[src/rtl/serial_pkg.sv]
// Shared serial-link definitions: receiver state encoding and line-level frame constants.
package serial_pkg;

  typedef enum logic [2:0] {
    ST_IDLE      = 3'd0,
    ST_START     = 3'd1,
    ST_DATA      = 3'd2,
    ST_PARITY    = 3'd3,
    ST_STOP      = 3'd4,
    ST_WAIT_IDLE = 3'd5
  } rx_state_t;

  localparam logic START_BIT = 1'b0;
  localparam logic STOP_BIT  = 1'b1;
  localparam logic IDLE_LVL  = 1'b1;

endpackage

[src/rtl/sync_2ff.sv]
// Two-flop synchroniser for a single asynchronous bit; resets to the idle line level.
module sync_2ff
  import serial_pkg::*;
(
  input  logic clk_in,
  input  logic rst_in,
  input  logic d,
  output logic q
);

  logic meta_r;
  logic sync_r;

  // Metastability filter chain
  always_ff @(posedge clk_in) begin
    if (rst_in) begin
      meta_r <= IDLE_LVL;
      sync_r <= IDLE_LVL;
    end else begin
      meta_r <= d;
      sync_r <= meta_r;
    end
  end

  assign q = sync_r;

endmodule

[src/rtl/serial_frame_rx.sv]
// Parametrised serial frame receiver: start bit, LSB-first payload, optional even parity, stop bit.
// Reports good frames, parity errors and framing errors as one-cycle registered pulses.
module serial_frame_rx
  import serial_pkg::*;
#(
  parameter int PAYLOAD_W    = 162,
  parameter int CLKS_PER_BIT = 868,
  parameter int PARITY_EN    = 1
) (
  input  logic                 clk_in,
  input  logic                 rst_in,
  input  logic                 rx,
  output logic [PAYLOAD_W-1:0] data_out,
  output logic                 ready,
  output logic                 frame_err,
  output logic                 parity_err,
  output logic                 busy
);

  localparam int TW = $clog2(CLKS_PER_BIT);
  localparam int BW = $clog2(PAYLOAD_W + 1);
  localparam logic [TW-1:0] HALF_M1  = TW'(CLKS_PER_BIT / 2 - 1);
  localparam logic [TW-1:0] FULL_M1  = TW'(CLKS_PER_BIT - 1);
  localparam logic [BW-1:0] BIT_LAST = BW'(PAYLOAD_W - 1);

  // Even parity: the payload plus its parity bit must hold an even number of ones.
  function automatic logic parity_bad(input logic [PAYLOAD_W-1:0] payload, input logic par_bit);
    return (^payload) ^ par_bit;
  endfunction

  logic                 rx_sync_s;
  rx_state_t            state_r,    state_s;
  logic [TW-1:0]        timer_r,    timer_s;
  logic [BW-1:0]        bit_cnt_r,  bit_cnt_s;
  logic [PAYLOAD_W-1:0] shift_r,    shift_s;
  logic [PAYLOAD_W-1:0] data_r,     data_s;
  logic                 par_bad_r,  par_bad_s;
  logic                 ready_r,    ready_s;
  logic                 ferr_r,     ferr_s;
  logic                 perr_r,     perr_s;
  logic                 busy_r,     busy_s;

  sync_2ff u_rx_sync (
    .clk_in (clk_in),
    .rst_in (rst_in),
    .d      (rx),
    .q      (rx_sync_s)
  );

  // Next-state, timer, shift register and pulse decode
  always_comb begin
    state_s   = state_r;
    timer_s   = timer_r;
    bit_cnt_s = bit_cnt_r;
    shift_s   = shift_r;
    data_s    = data_r;
    par_bad_s = par_bad_r;
    ready_s   = 1'b0;
    ferr_s    = 1'b0;
    perr_s    = 1'b0;
    case (state_r)
      ST_IDLE: begin
        timer_s = {TW{1'b0}};
        if (rx_sync_s == START_BIT) begin
          state_s   = ST_START;
          bit_cnt_s = {BW{1'b0}};
          par_bad_s = 1'b0;
        end else begin
          state_s = ST_IDLE;
        end
      end
      ST_START: begin
        // Mid-bit check rejects glitches shorter than half a bit
        if (timer_r == HALF_M1) begin
          timer_s = {TW{1'b0}};
          if (rx_sync_s == START_BIT) begin
            state_s = ST_DATA;
          end else begin
            state_s = ST_IDLE;
          end
        end else begin
          timer_s = timer_r + 1'b1;
        end
      end
      ST_DATA: begin
        if (timer_r == FULL_M1) begin
          timer_s                   = {TW{1'b0}};
          shift_s                   = shift_r >> 1;
          shift_s[PAYLOAD_W-1]      = rx_sync_s;
          if (bit_cnt_r == BIT_LAST) begin
            bit_cnt_s = {BW{1'b0}};
            if (PARITY_EN != 0) begin
              state_s = ST_PARITY;
            end else begin
              state_s = ST_STOP;
            end
          end else begin
            bit_cnt_s = bit_cnt_r + 1'b1;
          end
        end else begin
          timer_s = timer_r + 1'b1;
        end
      end
      ST_PARITY: begin
        if (timer_r == FULL_M1) begin
          timer_s   = {TW{1'b0}};
          par_bad_s = parity_bad(shift_r, rx_sync_s);
          state_s   = ST_STOP;
        end else begin
          timer_s = timer_r + 1'b1;
        end
      end
      ST_STOP: begin
        // A low stop bit outranks any parity mismatch
        if (timer_r == FULL_M1) begin
          timer_s = {TW{1'b0}};
          if (rx_sync_s != STOP_BIT) begin
            ferr_s  = 1'b1;
            state_s = ST_WAIT_IDLE;
          end else if (par_bad_r) begin
            perr_s  = 1'b1;
            state_s = ST_IDLE;
          end else begin
            data_s  = shift_r;
            ready_s = 1'b1;
            state_s = ST_IDLE;
          end
        end else begin
          timer_s = timer_r + 1'b1;
        end
      end
      ST_WAIT_IDLE: begin
        if (rx_sync_s == IDLE_LVL) begin
          if (timer_r == FULL_M1) begin
            timer_s = {TW{1'b0}};
            state_s = ST_IDLE;
          end else begin
            timer_s = timer_r + 1'b1;
          end
        end else begin
          timer_s = {TW{1'b0}};
        end
      end
      default: begin
        state_s   = ST_IDLE;
        timer_s   = {TW{1'b0}};
        bit_cnt_s = {BW{1'b0}};
      end
    endcase
    busy_s = (state_s != ST_IDLE);
  end

  // State and output registers
  always_ff @(posedge clk_in) begin
    if (rst_in) begin
      state_r   <= ST_IDLE;
      timer_r   <= {TW{1'b0}};
      bit_cnt_r <= {BW{1'b0}};
      shift_r   <= {PAYLOAD_W{1'b0}};
      data_r    <= {PAYLOAD_W{1'b0}};
      par_bad_r <= 1'b0;
      ready_r   <= 1'b0;
      ferr_r    <= 1'b0;
      perr_r    <= 1'b0;
      busy_r    <= 1'b0;
    end else begin
      state_r   <= state_s;
      timer_r   <= timer_s;
      bit_cnt_r <= bit_cnt_s;
      shift_r   <= shift_s;
      data_r    <= data_s;
      par_bad_r <= par_bad_s;
      ready_r   <= ready_s;
      ferr_r    <= ferr_s;
      perr_r    <= perr_s;
      busy_r    <= busy_s;
    end
  end

  assign data_out   = data_r;
  assign ready      = ready_r;
  assign frame_err  = ferr_r;
  assign parity_err = perr_r;
  assign busy       = busy_r;

endmodule

[config.mk]
export PLATFORM = ihp-sg13g2
export DESIGN_NAME = serial_frame_rx
export DESIGN_NICKNAME = d
export VERILOG_FILES = /design/src/rtl/serial_pkg.sv /design/src/rtl/sync_2ff.sv /design/src/rtl/serial_frame_rx.sv
export SDC_FILE = /design/constraint.sdc
export NUM_CORES = 1
export LEC_CHECK = 0
export BUFFER_PORTS_ARGS = -buffer_cell sg13g2_buf_2
export CAP_MARGIN = 40
export CORE_MARGIN = 20
export CORE_UTILIZATION = 53
export CTS_CLUSTER_SIZE = 8
export DETAILED_ROUTE_END_ITERATION = 10
export PLACE_DENSITY = 0.78
export SYNTH_ARGS = -nofsm -noshare
export SYNTH_HDL_FRONTEND = slang
export SYNTH_HIERARCHICAL = 1
export SYNTH_SLANG_ARGS = --single-unit
[constraint.sdc]
create_clock -name clk_in -period 1.5 [get_ports clk_in]
set_input_delay 0.075 -clock clk_in [delete_from_list [all_inputs] [get_ports clk_in]]
set_output_delay 0.075 -clock clk_in [all_outputs]
set_load 0.02 [all_outputs]
==> metrics.cfg, run 1 <==
[finish]
drive_gt1_share_pct = 40.1
fill_cells = 1725
fin_cells = 2561
syn_to_final_growth_pct = 49.6
multi_input_area_mm2 = 0.0141
n_antenna_cell = 0
register_area_mm2 = 0.0172
finalNetCount = 2562

[timing]
timing.fmax_ghz = 0.606
rsz0062_at_grt = true
finClkSkew_ns = 0.00885
hold_viol = 0
setup_ws_ns = -0.149
period_minus_slack_ns = 1.65
slew-limit-headroom_pct = 86.3
final_max_slew_viol_count = 0
drv_fanout = 0
worstMarginPinSlew_ns = 0.344
fin_crit_sh_pct = 110
setup_viol = 321

[power]
p_leak_nw = 1090
p_per_area_mw_per_mm2 = 470
power_mw = 20.9
seqPwrFrac_pct = 60.8
peakVddDrop_mv = 8.68
p_clk_share_pct = 37.6
pwr-share-comb_pct = 1.6
swShare_pct = 14.8
power.switching_mw = 3.09
power.internal_mw = 17.8

[synthesis]
synth_warnings = 4
synth.distinct_cells = 31
avgSynthCellArea_um2 = 17.0
syn-cell-area_mm2 = 0.0297
synth_seq_cells = 352
synth-seq-area-share_pct = 58.0
netlist_instances = 1750
yosys.area.top_type = dfrbpq_1
synth_top_area_share_pct = 58.0
synth_area_leaders = dfrbpq_1 58%, nand2_1 16%, a21oi_1 10%, xnor2_1 7.4%, buf_1 1.5%

[critical_path]
worst_ep_required_time_ns = 1.71
crit_start = shift_r[126]$_SDFFE_PP0P_
r2r_end = par_bad_r$_SDFFE_PP0P_
cp-start-kind = register
r2r-start = shift_r[126]$_SDFFE_PP0P_
critPathKind = reg -> reg
cp_max_fo = 4
worst_r2r_path_depth = 9
critical_path.endpoint = par_bad_r$_SDFFE_PP0P_
ff2ff_setup_slack_ns = -0.15
worstPathArrival_ns = 1.85
crit_path_end_kind = register

[detailed_routing]
viasPerCell = 5.87
ant_nets = 0
wl_per_cell_um = 29.0
dr.pass1.iters = 5
route.vias.total = 15000
drtIter0Drc = 1090
wl_mm = 74.3
drc = 0

[floorplan]
num_rows = 61
dieArea_mm2 = 0.0767
io_pins = 169
start_util_pct = 54.5
taps = 0
dieHeight_um = 277
core_area_mm2 = 0.0546
die_w_um = 277

[placed_design]
portBuffers = 168
placed_cells = 2472
place_hpwl_mm = 45.7
gp_congestion = 0.512

[global_route]
grt-ovfl-total = 0
grt_pass1_wl_mm = 91.6
antenna_found_initial = 0
track_usage_pct = 9.77
grt_pass1_vias = 13900
grt_max_degree = 9

[clock_network]
cts_tree = done
cts_root_buf = buf_8
path_clk_slew_ns = 0.03
clk_path_buf_depth = 3
clock_latency_ns = 0.33
cts.sinks = 352
numCtsBuffers = 53
htreeDepth = 3

[outcome]
violations = setup timing
outcome = complete, but fails checks

[flow_run]
cap_violations = 0

[hold_path]
hp-class = in -> reg

[area by class of cell]
| type | instances | share of cell area, % |
|---|---|---|
| Sequential cell | 352 | 38.7 |
| Multi-Input combinational cell | 1265 | 31.6 |
| Timing Repair Buffer | 523 | 18.4 |
| Tie cell | 352 | 5.74 |
| Clock buffer | 57 | 5.37 |
| Inverter | 12 | 0.151 |
[registers in the layout, indices dropped and copies added (netlist names)]
signal            flops
busy                  1
par_bad_r             1
bit_cnt_r             8
data_out            162
u_rx_sync/q           1
ready                 1
parity_err            1
timer_r              10
frame_err             1
u_rx_sync/meta_r      1
shift_r             162
state_r               3
[placed cells by master (no fill, tap or decap)]
cell / netlist / layout
nand2_1: 662 / 284
a21oi_1: 334 / 73
a22oi_1: 3 / 3
nor4_1: 3 / 2
nor2_1: 31 / 29
a21o_1: 2 / 2
xor2_1: 25 / 25
nor4_2: 0 / 1
and2_1: 1 / 1
buf_2: 36 / 187
dfrbpq_2: 0 / 2
nor3_2: 2 / 2
or4_1: 1 / 1
buf_8: 10 / 43
buf_16: 0 / 138
dlygate4sd3_1: 0 / 1
nand2b_1: 7 / 7
and4_1: 1 / 1
xnor2_1: 151 / 151
nand3_1: 5 / 5
or2_1: 5 / 5
tiehi: 2 / 352
or3_1: 2 / 2
buf_1: 62 / 202
a21oi_2: 1 / 262
buf_4: 11 / 9
nor2_2: 2 / 4
inv_1: 11 / 11
nor3_1: 7 / 7
nand4_1: 7 / 7
nor2b_1: 3 / 3
o21ai_1: 9 / 9
nand2_2: 1 / 379
inv_2: 1 / 1
dfrbpq_1: 352 / 350
[worst min path at each step]
stage               startpoint                     endpoint  depth (start not counted)
finish                  rst_in             ready$_SDFF_PP0_                          3
global route            rst_in         frame_err$_SDFF_PP0_                          3
CTS                     rst_in         frame_err$_SDFF_PP0_                          3
detailed placement          rx  u_rx_sync/meta_r$_SDFF_PP1_                          2
global placement            rx  u_rx_sync/meta_r$_SDFF_PP1_                          2
floorplan               rst_in  u_rx_sync/meta_r$_SDFF_PP1_                          1
[power by group through the flow]
stage	combinational [mW]	clock [mW]	sequential, mW
2_1_floorplan	0.178	0	12.8
3_3_place_gp	0.238	0	12.8
3_5_place_dp	0.243	0	12.8
4_1_cts	0.246	7.79	12.7
5_1_grt	0.367	8.18	12.7
6_report	0.333	7.87	12.7
[synthesized netlist by cell type]
library cell,number
nand3_1,5
and4_1,1
nand2_2,1
buf_8,10
xor2_1,25
nor3_2,2
and2_1,1
a21oi_1,334
inv_2,1
a21o_1,2
a22oi_1,3
nor2_2,2
nor4_1,3
nor2b_1,3
or4_1,1
o21ai_1,9
buf_1,62
nor3_1,7
or3_1,2
nor2_1,31
tiehi,2
dfrbpq_1,352
or2_1,5
a21oi_2,1
nand2_1,662
xnor2_1,151
buf_2,36
buf_4,11
nand4_1,7
nand2b_1,7
inv_1,11
[layer usage]
layer | vias up | wire length, um | track usage (%)
Metal1 | 7235 | - | -
Metal3 | 652 | 27500 | 14.3
Metal4 | 2 | 4660 | 0.146
Metal2 | 7153 | 42100 | 25.9
Metal5 | - | 0 | 0.0670
[metrics by stage]
step | setup slack (ns) | TNS (ns) | hold slack, ns | util [%] | area, um2
6_report | -0.149 | -19.35 | 0.0350 | 81.6 | 44500
5_1_grt | -0.278 | -52.26 | 0.00719 | 81.6 | 44500
4_1_cts | -0.127 | -0.128 | 0.00593 | 70.5 | 38400
3_5_place_dp | -0.129 | -1.25 | 0.271 | 66.0 | 36000
3_3_place_gp | -0.0923 | -0.0923 | 0.269 | 66.0 | 36000
2_1_floorplan | 0.0589 | 0 | 0.180 | - | 32300
[timing repair]
item | in CTS | in global routing
pin swaps | 7 | 226
hold buffers | 1 | 0
endpoints found under the hold margin | 1 | 0
setup endpoints to repair | 51 | 302
gates resized for setup | 5 | 865
setup buffers | 2 | 31
cloned | 0 | 0
[critical path: stages (launching register included)]
cell	delay, ns
dfrbpq_1	0.25
xnor2_1	0.13
xnor2_1	0.24
xnor2_1	0.16
xnor2_1	0.14
xnor2_1	0.14
xnor2_1	0.12
xnor2_1	0.12
xnor2_1	0.11
a21o_1	0.11
[cell families after synthesis]
logic type,Yosys count,synth area share [%]
simple gates,740,18.5
flops,352,58.0
compound gates,349,10.7
xor+xnor,176,8.59
buf+inv,131,4.17
other cells,2,0.0488
Note: power is estimated with default switching activity, not from simulation.
==> run 2, diff against run 1 <==
Settings changed: HOLD_SLACK_MARGIN set to 0.05.
==> run 2 against run 1 <==
Net effect:
- core utilization about the same
- non-clock buffer count increased by 1
- design area about the same
- critical path depth increased by 3
- the flow still finishes with violations (setup timing)
- register-to-register slack about the same
- clock-buffer cell count unchanged
- routed wire length decreased by 0.15%
- critical path type unchanged
- largest power group unchanged
- global-route usage unchanged
- first-iteration DRC count decreased by 6.1%
- clock power about the same
==> metrics.cfg, run 2 (synthesis results as in run 1) <==
[timing]
setup_ws_ns = -0.160  ; was -0.149 ns
fin_crit_sh_pct = 111  ; was 110%
period_minus_slack_ns = 1.66  ; was 1.65 ns
final_max_slew_viol_count = 0  ; unchanged
finClkSkew_ns = 0.00935  ; was 0.00885 ns
hold_viol = 0  ; unchanged
setup_tns_ns = -18.41  ; was -19.35 ns
drv_fanout = 0  ; unchanged
setup_viol = 320  ; was 321
rsz0062_at_grt = true  ; unchanged
slew-limit-headroom_pct = 86.4  ; was 86.3%
timing.fmax_ghz = 0.602  ; was 0.606 GHz
worstMarginPinSlew_ns = 0.341  ; was 0.344 ns

[global_route]
antenna_found_initial = 0  ; unchanged
track_usage_pct = 9.77  ; unchanged
grt_pass1_vias = 13900  ; about the same
grt_max_degree = 9  ; unchanged
grt_pass1_wl_mm = 91.6  ; about the same
grt-ovfl-total = 0  ; unchanged

[detailed_routing]
drtIter0Drc = 1023  ; was 1,090
drc = 0  ; unchanged
dr.pass1.iters = 5  ; unchanged
ant_nets = 0  ; unchanged
wl_per_cell_um = 29.0  ; about the same
route.vias.total = 15000  ; about the same
viasPerCell = 5.87  ; about the same
wl_mm = 74.2  ; was 74.3 mm

[floorplan]
dieArea_mm2 = 0.0767  ; unchanged
start_util_pct = 54.5  ; unchanged
io_pins = 169  ; unchanged
dieHeight_um = 277  ; unchanged
taps = 0  ; unchanged
num_rows = 61  ; unchanged
die_w_um = 277  ; unchanged
core_area_mm2 = 0.0546  ; unchanged

[critical_path]
critPathKind = reg -> reg  ; unchanged
cp_slowest_stage_delay_ns = 0.22  ; was 0.25 ns
r2r_end = busy$_SDFF_PP0_  ; was par_bad_r$_SDFFE_PP0P_
worstPathArrival_ns = 1.86  ; was 1.85 ns
cp_max_fo = 5  ; was 4
ff2ff_setup_slack_ns = -0.16  ; was -0.15 ns
r2r-start = timer_r[5]$_SDFF_PP0_  ; was shift_r[126]$_SDFFE_PP0P_
worst_r2r_path_depth = 12  ; was 9
worst_ep_required_time_ns = 1.70  ; was 1.71 ns
crit_path_end_kind = register  ; unchanged
worst-path-buf-inv = 4  ; was 0
cp-start-kind = register  ; unchanged
cp_top_family = simple AND/OR/NAND/NOR gates  ; was XOR/XNOR gates
critPathSlowestCell = nand3_1  ; was dfrbpq_1
path_cells = inv_2 -> nor3_2 -> nand4_1 -> buf_1 -> buf_1 -> nor2_2 -> buf_1 -> nand3_1 -> nor2_1 -> nor2_1 -> nor2_1 -> or3_1  ; was xnor2_1 -> xnor2_1 -> xnor2_1 -> xnor2_1 -> xnor2_1 -> xnor2_1 -> xnor2_1 -> xnor2_1 -> a21o_1

[flow_run]
cap_violations = 0  ; unchanged

[outcome]
violations = setup timing  ; unchanged
outcome = complete, but fails checks  ; unchanged

[finish]
syn_to_final_growth_pct = 49.7  ; was 49.6%
layout_commonest_cell = nand2_2  ; unchanged
n_antenna_cell = 0  ; unchanged
finalNetCount = 2563  ; was 2,562
drive_gt1_share_pct = 40.1  ; about the same
most-common-layout-cells = 379 x nand2_2, 352 x tiehi, 350 x dfrbpq_1  ; unchanged
fill_cells = 1723  ; was 1,725

[clock_network]
cts_root_buf = buf_8  ; unchanged
path_clk_slew_ns = 0.03  ; about the same
cts.sinks = 352  ; unchanged
htreeDepth = 3  ; unchanged
clock_latency_ns = 0.33  ; about the same
clk_path_buf_depth = 3  ; unchanged
numCtsBuffers = 53  ; unchanged
cts_tree = done  ; unchanged

[power]
power_mw = 20.9  ; about the same
p_leak_nw = 1090  ; about the same
peakVddDrop_mv = 8.69  ; was 8.68 mV
p_per_area_mw_per_mm2 = 470  ; about the same

[placed_design]
place_hpwl_mm = 45.7  ; unchanged
portBuffers = 168  ; unchanged
gp_congestion = 0.512  ; unchanged

[hold_path]
hp-class = reg -> reg  ; was in -> reg
holdPathStages = 2  ; was 3
holdCritStartpoint = data_out[43]$_SDFFE_PP0P_  ; was rst_in
min_to = data_out[43]$_SDFFE_PP0P_  ; was ready$_SDFF_PP0_

run 2: changes by cell type in the layout (fill, tap and decap cells not counted):
| cell | previous run | this run |
|---|---|---|
| dlygate4sd3_1 | 1 | 2 |
run 2: timing repair:
action                                  4_1_cts  5_1_grt
setup buffers                                 2       31
gates resized for setup                       5      865
pin swaps                                     7      226
hold endpoints to repair                      3        0
hold buffers                                  2        0
endpoints found under the setup margin       51      302
run 2: worst max-delay path by stage:
stage,startpoint,cells past startpoint,to
after CTS,shift_r[74]$_SDFFE_PP0P_,9,par_bad_r$_SDFFE_PP0P_
final,timer_r[5]$_SDFF_PP0_,12,busy$_SDFF_PP0_
after global routing,shift_r[77]$_SDFFE_PP0P_,9,par_bad_r$_SDFFE_PP0P_
after floorplan,timer_r[5]$_SDFF_PP0_,11,bit_cnt_r[7]$_SDFFE_PP0P_
after detailed placement,timer_r[5]$_SDFF_PP0_,13,data_out[45]$_SDFFE_PP0P_
after global placement,shift_r[126]$_SDFFE_PP0P_,9,par_bad_r$_SDFFE_PP0P_
run 2: through the flow:
| stage | std cells | worst slack [ns] | hold WS (ns) | utilization (%) | cell area [um2] |
|---|---|---|---|---|---|
| finish | 2562 | -0.160 | 0.296 | 81.6 | 44500 |
| CTS | 2533 | -0.127 | 0.285 | 70.5 | 38500 |
| detailed placement | 2472 | -0.129 | 0.271 | 66.0 | 36000 |
| global route | 2562 | -0.278 | 0.305 | 81.6 | 44500 |
| floorplan | 2100 | 0.0589 | 0.180 | - | 32300 |
| global placement | 2470 | -0.0923 | 0.269 | 66.0 | 36000 |
run 2: final cells by class:
class                   count  area (um2)  area share, %
multi-input cells        1265       14100           31.6
tie cells                 352        2550           5.74
flip-flops and latches    352       17200           38.7
repair buffers            524        8210           18.4
inverters                  12        67.1          0.151
clock buffers              57        2390           5.37
run 2: power by group:
part | internal [mW] | switching, mW | total (mW)
Clock | 5.07 | 2.79 | 7.86
Sequential | 12.7 | 0.00332 | 12.7
Combinational | 0.0518 | 0.282 | 0.334
run 2: metal layers:
metal   share of wire, %  wire (um)  track usage [%]  vias to the layer above
Metal5             0.044         33           0.0670                        -
Metal3                37      27500             14.3                      621
Metal2                57      42400             25.9                     7182
Metal1                 -          -                -                     7235
Metal4               5.8       4310            0.146                        8
run 2: tightest hold or removal path, delay by kind of cell (launching register included):
family / cells / cell delay, ns
AND/OR/NAND/NOR: 1 / 0.03
flip-flops: 1 / 0.18
AO/OA/AOI/OAI: 1 / 0.04
==> run 3, diff against run 2 <==
Settings changed: CORE_MARGIN 20 to unset.
==> run 3 against run 2 <==
Net effect:
- the flow still finishes with violations (setup timing)
- routed wire length fell by 5.1%
- non-clock buffer count down 24
- first-iteration DRC count shrank 14%
- register-to-register slack worse by 0.17 ns
- final cell count shrank 0.94%
- fmax fell by 9.2%
- sequential power barely moved
- clock power hardly changed
- combinational power fell by 2%
- sequential cell count unchanged
- die area down 3.6%
- global-route usage increased by 0.11 points
- largest power group unchanged
==> metrics.cfg, run 3 (synthesis results as in run 1) <==
[clock_network]
numCtsBuffers = 53  ; unchanged
htreeDepth = 3  ; unchanged
cts_root_buf = buf_8  ; unchanged
clock_latency_ns = 0.33  ; about the same
path_clk_slew_ns = 0.03  ; about the same
cts_tree = done  ; unchanged
clk_path_buf_depth = 3  ; unchanged
cts.sinks = 352  ; unchanged

[detailed_routing]
viasPerCell = 5.73  ; was 5.87
dr.pass1.iters = 5  ; unchanged
metal3_length_mm = 26.6  ; was 27.5 mm
wl_metal4_mm = 3.75  ; was 4.31 mm
wl_mm = 70.4  ; was 74.2 mm
metal2_length_mm = 40.0  ; was 42.4 mm
ant_nets = 0  ; unchanged
drc = 0  ; unchanged
route.vias.total = 14500  ; was 15,000
wl_per_cell_um = 27.8  ; was 29.0 um
drtIter0Drc = 880  ; was 1,023

[global_route]
grt_pass1_wl_mm = 88.9  ; was 91.6 mm
grt_max_degree = 9  ; unchanged
grt_pass1_vias = 13500  ; was 13,900
antenna_found_initial = 0  ; unchanged
grt-ovfl-total = 0  ; unchanged
grt_use_metal4_pct = 0.122  ; was 0.146%
busiest_layer = Metal2  ; unchanged
track_usage_pct = 9.89  ; was 9.77%
gr-usage-metal2_pct = 25.5  ; was 25.9%
use_metal3_pct = 14.9  ; was 14.3%

[critical_path]
worst_r2r_path_depth = 9  ; was 12
worstPathArrival_ns = 2.03  ; was 1.86 ns
critPathKind = reg -> reg  ; unchanged
r2r-start = shift_r[66]$_SDFFE_PP0P_  ; was timer_r[5]$_SDFF_PP0_
critPathSlowestCell = dfrbpq_1  ; was nand3_1
ff2ff_setup_slack_ns = -0.33  ; was -0.16 ns
cp_top_family = XOR/XNOR gates  ; was simple AND/OR/NAND/NOR gates
crit_path_end_kind = register  ; unchanged
crit_top_cell = xnor2_1
cp-start-kind = register  ; unchanged
cp_max_fo = 4  ; was 5
worst-path-buf-inv = 0  ; was 4
r2r_end = par_bad_r$_SDFFE_PP0P_  ; was busy$_SDFF_PP0_
cp_slowest_stage_delay_ns = 0.25  ; was 0.22 ns
path_cells = xnor2_1 -> xnor2_1 -> xnor2_1 -> xnor2_1 -> xnor2_1 -> xnor2_1 -> xnor2_1 -> xnor2_1 -> a21o_1  ; was inv_2 -> nor3_2 -> nand4_1 -> buf_1 -> buf_1 -> nor2_2 -> buf_1 -> nand3_1 -> nor2_1 -> nor2_1 -> nor2_1 -> or3_1
worst_ep_required_time_ns = 1.70  ; about the same

[power]
seqPwrFrac_pct = 60.9  ; was 60.8%
peakVddDrop_mv = 11.5  ; was 8.69 mV
swShare_pct = 14.6  ; was 14.7%
p_clk_share_pct = 37.5  ; was 37.6%
power.internal_mw = 17.8  ; about the same
p_leak_nw = 1160  ; was 1090 nW
p_per_area_mw_per_mm2 = 475  ; was 470 mW/mm2
pwr-share-comb_pct = 1.6  ; about the same
power_mw = 20.9  ; about the same
power.switching_mw = 3.05  ; was 3.08 mW

[floorplan]
die_w_um = 272  ; was 277 um
taps = 0  ; unchanged
io_pins = 169  ; unchanged
start_util_pct = 53.6  ; was 54.5%
num_rows = 62  ; was 61
dieHeight_um = 272  ; was 277 um
dieArea_mm2 = 0.0739  ; was 0.0767 mm2
core_area_mm2 = 0.0555  ; was 0.0546 mm2

[timing]
slew-limit-headroom_pct = 88.0  ; was 86.4%
whs_ns = 0.295  ; was 0.296 ns
finClkSkew_ns = 0.00827  ; was 0.00935 ns
hold_viol = 0  ; unchanged
timing.fmax_ghz = 0.547  ; was 0.602 GHz
fin_crit_sh_pct = 122  ; was 111%
setup_ws_ns = -0.327  ; was -0.160 ns
setup_tns_ns = -3.45  ; was -18.41 ns
final_max_slew_viol_count = 0  ; unchanged
setup_viol = 137  ; was 320
period_minus_slack_ns = 1.83  ; was 1.66 ns
rsz0062_at_grt = true  ; unchanged
drv_fanout = 0  ; unchanged
worstMarginPinSlew_ns = 0.300  ; was 0.341 ns

[hold_path]
hp-class = reg -> reg  ; unchanged
holdPathStages = 2  ; unchanged
holdCritStartpoint = data_out[161]$_SDFFE_PP0P_  ; was data_out[43]$_SDFFE_PP0P_
min_to = data_out[161]$_SDFFE_PP0P_  ; was data_out[43]$_SDFFE_PP0P_

[finish]
fin_area_mm2 = 0.0440  ; was 0.0445 mm2
finalNetCount = 2539  ; was 2,563
most-common-layout-cells = 352 x tiehi, 350 x nand2_2, 346 x dfrbpq_1  ; was 379 x nand2_2, 352 x tiehi, 350 x dfrbpq_1
syn_to_final_growth_pct = 47.9  ; was 49.7%
fin_cells = 2538  ; was 2,562
fin_util_pct = 79.4  ; was 81.6%
n_antenna_cell = 0  ; unchanged
layout_commonest_cell = tiehi  ; was nand2_2
drive_gt1_share_pct = 39.3  ; was 40.1%

[placed_design]
place_hpwl_mm = 43.8  ; was 45.7 mm
postPlaceCellArea_mm2 = 0.0358  ; was 0.0360 mm2
portBuffers = 168  ; unchanged
placed_cells = 2443  ; was 2,472
gp_congestion = 0.496  ; was 0.512
dpl_worst_slack_ns = -0.162  ; was -0.129 ns

[flow_run]
cap_violations = 0  ; unchanged

[outcome]
outcome = complete, but fails checks  ; unchanged
violations = setup timing  ; unchanged

## run 3: how the worst max path moves through the flow
stage          slack [ns]                        end  depth (start not counted)                 startpoint
2_1_floorplan        0.06  bit_cnt_r[7]$_SDFFE_PP0P_                         11      timer_r[5]$_SDFF_PP0_
3_3_place_gp        -0.18     par_bad_r$_SDFFE_PP0P_                          9  shift_r[127]$_SDFFE_PP0P_
3_5_place_dp        -0.16     par_bad_r$_SDFFE_PP0P_                          9  shift_r[127]$_SDFFE_PP0P_
4_1_cts             -0.15     par_bad_r$_SDFFE_PP0P_                          9   shift_r[74]$_SDFFE_PP0P_
5_1_grt             -0.43     par_bad_r$_SDFFE_PP0P_                          9   shift_r[66]$_SDFFE_PP0P_
6_report            -0.33     par_bad_r$_SDFFE_PP0P_                          9   shift_r[66]$_SDFFE_PP0P_
## run 3: cell type report
| type | instances | area, um2 |
|---|---|---|
| Inverter | 12 | 67.1 |
| Fill cell | 1840 | 11500 |
| Clock buffer | 57 | 2390 |
| Tie cell | 352 | 2550 |
| Sequential cell | 352 | 17300 |
| Multi-Input combinational cell | 1265 | 13900 |
| Timing Repair Buffer | 500 | 7800 |
## run 3: power groups by stage
stage                     logic, mW  registers (mW)  clock network, mW
after floorplan               0.178            12.8                  0
after global placement        0.241            12.8                  0
after detailed placement      0.244            12.8                  0
after CTS                     0.251            12.7               7.82
after global routing          0.362            12.7               8.17
final                         0.327            12.7               7.84
## run 3: what timing repair did
action / CTS / global route
resized for setup: 102 / 724
endpoints found under the hold margin: 3 / 0
hold buffers: 2 / 0
endpoints found under the setup margin: 261 / 320
setup buffers: 2 / 36
pin swaps: 58 / 210
## run 3: tightest hold or removal path, cell delays in order (launching register included)
cell and delay (ns):
dfrbpq_1 0.18, nand2_2 0.04, a21oi_2 0.04
## run 3: metal layers
layer   up-vias  share of wire [%]
Metal1     7178                  -
Metal2     6820                 57
Metal3      525                 38
Metal4        8                5.3
Metal5        -              0.081
